--- config.mk ---
export PLATFORM = asap7
export DESIGN_NAME = bitty_fetch_unit_flat
export DESIGN_NICKNAME = d
export VERILOG_FILES = /design/src/rtl/bitty_fetch_unit_if.sv /design/src/rtl/bitty_fetch_unit.sv /design/src/flat_wrapper.sv
export SDC_FILE = /design/constraint.sdc
export NUM_CORES = 2
export LEC_CHECK = 0
export BUFFER_PORTS_ARGS = -buffer_cell BUFx2_ASAP7_75t_R
export CORE_UTILIZATION = 60
export CORNER = TC
export CTS_CLUSTER_SIZE = 20
export DETAILED_ROUTE_END_ITERATION = 10
export MAX_ROUTING_LAYER = M5
export PLACE_DENSITY = 0.78
export REMOVE_ABC_BUFFERS = 1
export SLEW_MARGIN = 20
export SYNTH_ARGS = -nofsm -noshare
export SYNTH_HDL_FRONTEND = slang
export SYNTH_SLANG_ARGS = --single-unit
--- constraint.sdc ---
# times in ps, capacitances in fF
create_clock -name clk -period 1283 [get_ports clk]
set_input_delay 128.3 -clock clk [delete_from_list [all_inputs] [get_ports clk]]
set_output_delay 128.3 -clock clk [all_outputs]
set_load 1 [all_outputs]
--- src/rtl/bitty_fetch_unit_if.sv ---
// Fetch-unit bus: program loading, start control, core handshake and status.
// The master side (loader/core) drives the strobes; the slave side is the fetch unit.
interface bitty_fetch_if #(
    parameter int unsigned ADDR_W = 8
);
    logic              load_en;
    logic [ADDR_W-1:0] load_addr;
    logic [15:0]       load_data;
    logic              start;
    logic [ADDR_W-1:0] start_addr;
    logic              done;
    logic [15:0]       instruction;
    logic              run;
    logic [ADDR_W-1:0] pc;
    logic              busy;
    logic              halted;
    logic [15:0]       retired;

    modport master (
        output load_en, load_addr, load_data, start, start_addr, done,
        input  instruction, run, pc, busy, halted, retired
    );

    modport slave (
        input  load_en, load_addr, load_data, start, start_addr, done,
        output instruction, run, pc, busy, halted, retired
    );
endinterface

--- src/rtl/bitty_fetch_unit.sv ---
// Instruction-supply stage for bitty_core: program memory, PC, and run/done sequencing.
// Fetches one word per instruction and stops on HALT_INSTR without issuing it.
module bitty_fetch_unit #(
    parameter int unsigned ADDR_W     = 8,
    parameter logic [15:0] HALT_INSTR = 16'h0000
) (
    input  logic        clk,
    input  logic        reset,
    bitty_fetch_if.slave bus
);
    localparam int unsigned DATA_W = 16;
    localparam int unsigned DEPTH  = 1 << ADDR_W;

    localparam logic [1:0] S_IDLE  = 2'd0;
    localparam logic [1:0] S_FETCH = 2'd1;
    localparam logic [1:0] S_ISSUE = 2'd2;
    localparam logic [1:0] S_HALT  = 2'd3;

    logic [DATA_W-1:0] mem [DEPTH];

    logic [1:0]        state_q, state_d;
    logic [ADDR_W-1:0] pc_q, pc_d;
    logic [DATA_W-1:0] instr_q, instr_d;
    logic [15:0]       retired_q, retired_d;
    logic              run_q, run_d;
    logic              busy_q, busy_d;
    logic              halted_q, halted_d;
    logic              mem_we;
    logic [DATA_W-1:0] fetch_word;

    // Read data is captured into instr_q at the end of FETCH, so a write in the
    // start cycle is already visible to the first fetch.
    assign fetch_word = mem[pc_q];

    always_comb begin
        state_d   = state_q;
        pc_d      = pc_q;
        instr_d   = instr_q;
        retired_d = retired_q;
        mem_we    = 1'b0;

        case (state_q)
            S_IDLE, S_HALT: begin
                mem_we = bus.load_en;
                if (bus.start) begin
                    pc_d      = bus.start_addr;
                    retired_d = 16'd0;
                    state_d   = S_FETCH;
                end
            end
            S_FETCH: begin
                instr_d = fetch_word;
                state_d = (fetch_word == HALT_INSTR) ? S_HALT : S_ISSUE;
            end
            S_ISSUE: begin
                if (bus.done) begin
                    pc_d      = pc_q + ADDR_W'(1);
                    retired_d = retired_q + 16'd1;
                    state_d   = S_FETCH;
                end
            end
            default: state_d = S_IDLE;
        endcase

        run_d    = (state_d == S_ISSUE);
        busy_d   = (state_d == S_FETCH) || (state_d == S_ISSUE);
        halted_d = (state_d == S_HALT);
    end

    always_ff @(posedge clk or posedge reset) begin
        if (reset) begin
            state_q   <= S_IDLE;
            pc_q      <= '0;
            instr_q   <= '0;
            retired_q <= '0;
            run_q     <= 1'b0;
            busy_q    <= 1'b0;
            halted_q  <= 1'b0;
        end else begin
            state_q   <= state_d;
            pc_q      <= pc_d;
            instr_q   <= instr_d;
            retired_q <= retired_d;
            run_q     <= run_d;
            busy_q    <= busy_d;
            halted_q  <= halted_d;
        end
    end

    // Program memory contents survive reset.
    always_ff @(posedge clk) begin
        if (mem_we) begin
            mem[bus.load_addr] <= bus.load_data;
        end
    end

    assign bus.instruction = instr_q;
    assign bus.run         = run_q;
    assign bus.pc          = pc_q;
    assign bus.busy        = busy_q;
    assign bus.halted      = halted_q;
    assign bus.retired     = retired_q;
endmodule

--- src/flat_wrapper.sv ---
// flat-port wrapper written by rule: the top's interface ports become plain ports
module bitty_fetch_unit_flat 
#(
    parameter int unsigned ADDR_W     = 8,
    parameter logic [15:0] HALT_INSTR = 16'h0000
)
  (clk, reset, bus_load_en, bus_load_addr, bus_load_data, bus_start, bus_start_addr, bus_done, bus_instruction, bus_run, bus_pc, bus_busy, bus_halted, bus_retired);
  bitty_fetch_if #(.ADDR_W(ADDR_W)) bus_i ();
  input  logic clk;
  input  logic reset;
  input wire logic [$bits(bus_i.load_en)-1:0] bus_load_en;
  input wire logic [$bits(bus_i.load_addr)-1:0] bus_load_addr;
  input wire logic [$bits(bus_i.load_data)-1:0] bus_load_data;
  input wire logic [$bits(bus_i.start)-1:0] bus_start;
  input wire logic [$bits(bus_i.start_addr)-1:0] bus_start_addr;
  input wire logic [$bits(bus_i.done)-1:0] bus_done;
  output wire logic [$bits(bus_i.instruction)-1:0] bus_instruction;
  output wire logic [$bits(bus_i.run)-1:0] bus_run;
  output wire logic [$bits(bus_i.pc)-1:0] bus_pc;
  output wire logic [$bits(bus_i.busy)-1:0] bus_busy;
  output wire logic [$bits(bus_i.halted)-1:0] bus_halted;
  output wire logic [$bits(bus_i.retired)-1:0] bus_retired;
  assign bus_i.load_en = bus_load_en;
  assign bus_i.load_addr = bus_load_addr;
  assign bus_i.load_data = bus_load_data;
  assign bus_i.start = bus_start;
  assign bus_i.start_addr = bus_start_addr;
  assign bus_i.done = bus_done;
  assign bus_instruction = bus_i.instruction;
  assign bus_run = bus_i.run;
  assign bus_pc = bus_i.pc;
  assign bus_busy = bus_i.busy;
  assign bus_halted = bus_i.halted;
  assign bus_retired = bus_i.retired;
  bitty_fetch_unit #(.ADDR_W(ADDR_W), .HALT_INSTR(HALT_INSTR)) u_core (.clk(clk), .reset(reset), .bus(bus_i));
endmodule
# Yosys cells after proc, flatten, opt, wreduce, memory -nomap -nowiden
# Memory sizes are Yosys's and may differ from the RTL's.
# Index checks and enable logic that the tools add are counted.
[classes]
add_sub_neg = 2
eq_ne = 8
n_mux = 13
reduce_logical = 6
[ops]
columns = ["op", "count"]
rows = [
  ["$mux 16", 2],
  ["$pmux 16 s2", 1],
  ["$add 16x1->16 const B", 1],
  ["$logic_not 16->1", 1],
  ["$mux 8", 2],
  ["$pmux 8 s2", 1],
  ["$add 8x1->8 const B", 1],
  ["$eq 2x2->1 const B", 4],
  ["$pmux 2 s3", 1],
  ["$eq 2x1->1 const B", 2],
  ["$mux 1", 4],
  ["$mux 2", 2],
  ["$ne 2x2->1 const B", 2],
  ["$reduce_and 3->1", 1],
  ["$logic_not 2->1", 1],
  ["$reduce_bool 2->1", 1],
  ["$reduce_or 2->1", 1],
  ["$logic_or 1x1->1", 1],
]
[word_totals]
regBits = 45
mem_bits_rw = 4096
input_bits = 37
out_inout_bits = 43
mem_count = 1
[memory_table]
columns = ["name", "words", "width", "read_ports", "rd_ports_with_merged_regs", "write_ports", "line_no", "rtl"]
rows = [
  ["u_core.mem", 256, 16, 1, 0, 1, "bitty_fetch_unit.sv:19", "logic [DATA_W-1:0] mem [DEPTH];"],
]

# Depth between registers and ports, before layout
# An unclocked memory read counts as a cell.
[depth]
ltp_word = 6
ltp_mapped = 17
depth_no_buf = 11

# Worst setup path before layout
# Ideal clock, no wire load.
[synth_path]
path_kind = "input to register"
startpoint = "in bus_start"
endpoint = "reg u_core.retired_q[15], in the netlist u_core.bus.retired[15]"
setup_time_ps = 18.8
arrival_time_ps = 517.7
setup_slack_ps = 746.6
path_stages = 12
n_path_buf = 1
cell_sequence = "INVx1 OR3x1 OA21x2 BUFx3 OR5x1 OR4x1 OR3x1 OR3x1 OR3x1 OR3x1 XNOR2x1 AND2x2"
[synth_via]
elab_chain_len = 2
[synth_rtl]
columns = ["item", "line_no", "rtl"]
rows = [
  ["start, declared", "flat_wrapper.sv:14", "input wire logic [$bits(bus_i.start)-1:0] bus_start;"],
  ["$ne 2x2->1 (no source line)", "n/a", ""],
  ["$reduce_and 3->1 (no source line)", "n/a", ""],
  ["end signal, assigned", "bitty_fetch_unit.sv:83", "retired_q <= retired_d;"],
  ["end, declared", "bitty_fetch_unit.sv:24", "logic [15:0] retired_q, retired_d;"],
]
# Every way passes these cells.
# A chain may end at the register's enable or synchronous reset.

# Final worst setup path
[layout_path]
startpoint = "reg u_core.pc_q[1], in the netlist u_core.bus.pc[1]"
endpoint = "reg u_core.halted_q, in the netlist u_core.bus.halted"
[layout_via]
elab_chain_len = 5
[layout_rtl]
columns = ["item", "line_no", "rtl"]
rows = [
  ["start, declared", "bitty_fetch_unit.sv:22", "logic [ADDR_W-1:0] pc_q, pc_d;"],
  ["start signal, assigned", "bitty_fetch_unit.sv:81", "pc_q <= pc_d;"],
  ["$mem_v2 256x16", "n/a", ""],
  ["$logic_not 16->1", "bitty_fetch_unit.sv:53", "state_d = (fetch_word == HALT_INSTR) ? S_HALT : S_ISSUE;"],
  ["$mux 1", "bitty_fetch_unit.sv:53", ""],
  ["$pmux 2 s3", "bitty_fetch_unit.sv:42", "case (state_q)"],
  ["$eq 2x2->1", "bitty_fetch_unit.sv:67", "halted_d = (state_d == S_HALT);"],
  ["named net u_core.halted_d", "bitty_fetch_unit.sv:27", "logic halted_q, halted_d;"],
  ["end signal, assigned", "bitty_fetch_unit.sv:86", "halted_q <= halted_d;"],
  ["end, declared", "bitty_fetch_unit.sv:27", ""],
]
# The timed path passes the listed nets, and every way through them passes these cells.

==> results.cfg <==
[outcome]
status = finished, final reports clean

[hold_path]
min_to = u_core.mem[75][7]$_DFFE_PP_
whs_path_depth = 2
hold_path.class = input pin to flip-flop
min_from = bus_load_data[7]

[floorplanning]
fp-row-count = 250
io_pins = 80
die_h_um = 69.6
core-area_um2 = 4560
initial_utilization_pct = 60.1
die_w_um = 69.6
dieArea_um2 = 4850

[cells_and_area]
antenna_cells = 0
fin_nets = 20551
area.growth.synth_to_final_pct = 1.16
nFillCells = 22586
drive_above_1_share_pct = 14.3

[worst_setup_path]
startpoint_type = flip-flop
cp_cell_sequence = BUFx6f > AND2x2 > BUFx10 > BUFx24 > BUFx3 > AO33x2 > OA21x2 > OR5x1 > OA211x2 > OA21x2 > OR4x1 > OR5x1 > OR5x1 > AOI22x1
cp-startpoint = u_core.bus.pc[1]$_DFFE_PP0P_
r2r_start = u_core.bus.pc[1]$_DFFE_PP0P_
critical_path_class = flip-flop to flip-flop
rr_worst_depth = 14
critPathRequiredTime_ps = 1393
slowest_stage = BUFx3
max_stage_delay_ps = 96
rrSetupSlack_ps = 363
timing.rr.end = u_core.bus.halted$_DFF_PP0_
end_kind = flip-flop
critPathMostFrequentCell = OR5x1
worst_ep_arrival_time_ps = 1030
cp_max_fo = 84

[sta]
drv_slew = 0
setup_viol = 0
fin_crit_sh_pct = 71.7
rsz0062_at_grt = no
hold_slack_ps = 18.1
worst_pin_slew_ps = 313
skew_ps = 20.8
relSlewSlack_pct = 2.25
finalCriticalPeriod_ps = 920
hold_viol_final = 0
fin_tns_setup_ps = 0
maxClockFrequency_ghz = 1.09

[cts]
cts_tree = done
cts_setup_buffers = 0
clk_latency_ps = 138
clk_path_buf_depth = 4
cts.htree.levels = 4
cts_root_buf = BUFx16f
path_clk_slew_ps = 18
clock_sinks = 4141
cts_buffers = 230

[global_routing]
globalRouteOverflowTotal = 0
first_global_vias = 158571
grt_pass1_wl_um = 98600
grt_start_max_net_pins = 135
grt_usage_pct = 21.2

[routing]
first_pass_iters = 5
wl_m4_um = 10800
finalWirelength_um = 69100
drt-m2-wl_um = 24400
postRouteAntennaNets = 0
drc = 0
wl_per_cell_um = 3.25
via_per_inst = 8.87
wl_m3_um = 32800
drt_iter0_drc = 5266
num_vias = 189047

[power_and_ir_drop]
p_sw_w = 0.00433
powerDensity_nw_per_um2 = 4650
ir_drop_v = 0.00289
sw_frac_of_total_pct = 33.5
power_frac_comb_pct = 37.2
pwr-share-clk_pct = 24.2
p_seq_share_pct = 38.6
p_int_w = 0.00859
p_leak_nw = 2510

[placed_design]
dp_hpwl_um = 40000
portBuffers = 79
gp_congestion = 0.664

[synthesis]
synth_area_um2 = 2740
synth_cells = 21809
synth_seq_cells = 4141
ys_async_sr_fraction_pct = 1.09
ys.flop_type = DFFHQNx1
yosys_warnings = 1
avgSynthCellArea_um2 = 0.126
synth_cell_types = 43
yosysSeqAreaShare_pct = 44.1
yosys.area_share.simple_pct = 25.0
synth_compound_area_share_pct = 23.0
synth_xor_area_share_pct = 0.0122
synth_comb_area_leader = simple AND/OR/NAND/NOR gates
synthAdderAreaFrac_pct = 0

[flow_run]
drv_cap = 0
-- critical path, delay by kind of cell (launching register included) --
| kind | cells | cell delay (ps) |
|---|---|---|
| flip-flops | 1 | 86 |
| buffers and inverters | 4 | 246 |
| AND/OR/NAND/NOR | 5 | 268 |
| AO/OA/AOI/OAI | 5 | 200 |
-- Yosys cell counts (all sizes together), types with 13 or more instances --
master | number | area [um^2]
NOR2 | 4107 | 359
AO33 | 318 | 46.4
AO22 | 27 | 3.54
DFFHQN | 4096 | 1190
OR3 | 245 | 21.4
AO21 | 4272 | 374
OA211 | 1406 | 164
AND2 | 180 | 15.7
AO32 | 13 | 1.52
OR4 | 193 | 19.7
OA21 | 182 | 18.6
DFFASRHQN | 45 | 17.1
OAI21 | 53 | 6.18
BUF | 2072 | 153
AND3 | 284 | 24.8
OA33 | 24 | 3.50
NAND2 | 2608 | 228
AND4 | 22 | 2.25
OR2 | 33 | 2.89
OR5 | 92 | 10.7
INV | 1442 | 63.1
AO221 | 38 | 5.54
-- cell families after synthesis --
kind of cell              count (synthesis)
buffers and inverters                  3514
xor gates and xnor gates                  2
AOI/OAI and AO/OA                      6382
DFF                                    4141
other                                     1
and+or+nand+nor                        7769
-- layer usage --
layer  track usage [%]  vias to the layer above  share of wire, %
M7                   -                        -                 0
M6                   -                        0                 0
M5                1.87                        0               1.8
M4                3.87                      881                16
M3                33.2                    14662                47
M2                40.6                   103938                35
M1                   -                    69566                 -
-- per-stage QoR --
stage | util [%] | cell area, um^2 | instances | setup WS [ps] | power (W)
global placement | 58.4 | 2660 | 21014 | 415 | 0.00974
detailed placement | 58.4 | 2660 | 21016 | 414 | 0.00976
floorplan | - | 2590 | 19781 | -52657 | 0.00821
CTS | 60.7 | 2770 | 21288 | 407 | 0.0128
global route | 60.8 | 2780 | 21305 | 383 | 0.0131
finish | 60.8 | 2780 | 21305 | 363 | 0.0129
-- cell usage in the layout, fill, tap and decap left out, types with 4 or more instances in the layout --
cell         netlist  routed
AND2x2           180     180
AND3x1           284     284
AND4x1            22      22
AND5x1             4       4
AO21x1          4272    4272
AO221x1           38      38
AO22x1            27      27
AO32x1            13      13
AO33x2           318     318
AOI21x1            6       6
AOI22x1           12      12
BUFx10             0      14
BUFx16f            0      24
BUFx2           1965      86
BUFx24             0     229
BUFx3            101     321
BUFx6f             5      84
DFFASRHQNx1       45      45
DFFHQNx1        4096    4096
INVx1           1439    1433
INVx2              2       4
NAND2x1         2608    2608
NOR2x1          4107    4107
OA211x2         1406    1406
OA21x2           182     182
OA221x2            5       5
OA222x2            5       5
OA33x2            24      24
OAI21x1           53      53
OAI22x1            6       6
OR2x2             33      33
OR3x1            245     245
OR4x1            193     193
OR5x1             92      92
TIEHIx1            1      45
-- power by group through the flow --
stage	clock network [W]	logic [W]	registers (W)
finish	0.00313	0.00480	0.00498
detailed placement	0	0.00465	0.00510
global placement	0	0.00464	0.00510
floorplan	0	0.00301	0.00520
CTS	0.00312	0.00467	0.00499
global route	0.00322	0.00491	0.00500
-- how the worst max path moves through the flow --
stage	endpoint	slack [ps]	cells past startpoint
final	u_core.bus.halted$_DFF_PP0_	363	14
after global routing	u_core.bus.halted$_DFF_PP0_	383	14
after CTS	u_core.bus.halted$_DFF_PP0_	407	13
after detailed placement	u_core.bus.halted$_DFF_PP0_	414	13
after global placement	u_core.bus.halted$_DFF_PP0_	415	13
after floorplan	u_core.bus.halted$_DFF_PP0_	-52657	11
-- flip-flops by register name (all words and copies together) (netlist names) --
name / count
u_core.bus.halted: 1
u_core.bus.instruction: 16
u_core.bus.run: 1
u_core.mem: 4096
u_core.bus.pc: 8
u_core.bus.busy: 1
u_core.state_q: 2
u_core.bus.retired: 16
-- final cells by class --
cell class                      instances  area (um^2)  share of cell area, %
Clock buffer                          261          103                   3.70
Multi-Input combinational cell      14153         1320                   47.4
Tap cell                              752         21.9                  0.790
Clock inverter                         10         2.70                 0.0971
Sequential cell                      4141         1210                   43.6
Timing Repair Buffer                  501         55.1                   1.99
Inverter                             1442         63.5                   2.29
Tie cell                               45         1.97                 0.0709
-- what timing repair did --
action | in CTS | in global routing
hold buffers | 1 | 0
endpoints found under the hold margin | 3 | 0
gates resized for setup | 0 | 0
setup endpoints to repair | 0 | 0
(Power assumes the default switching activity.)
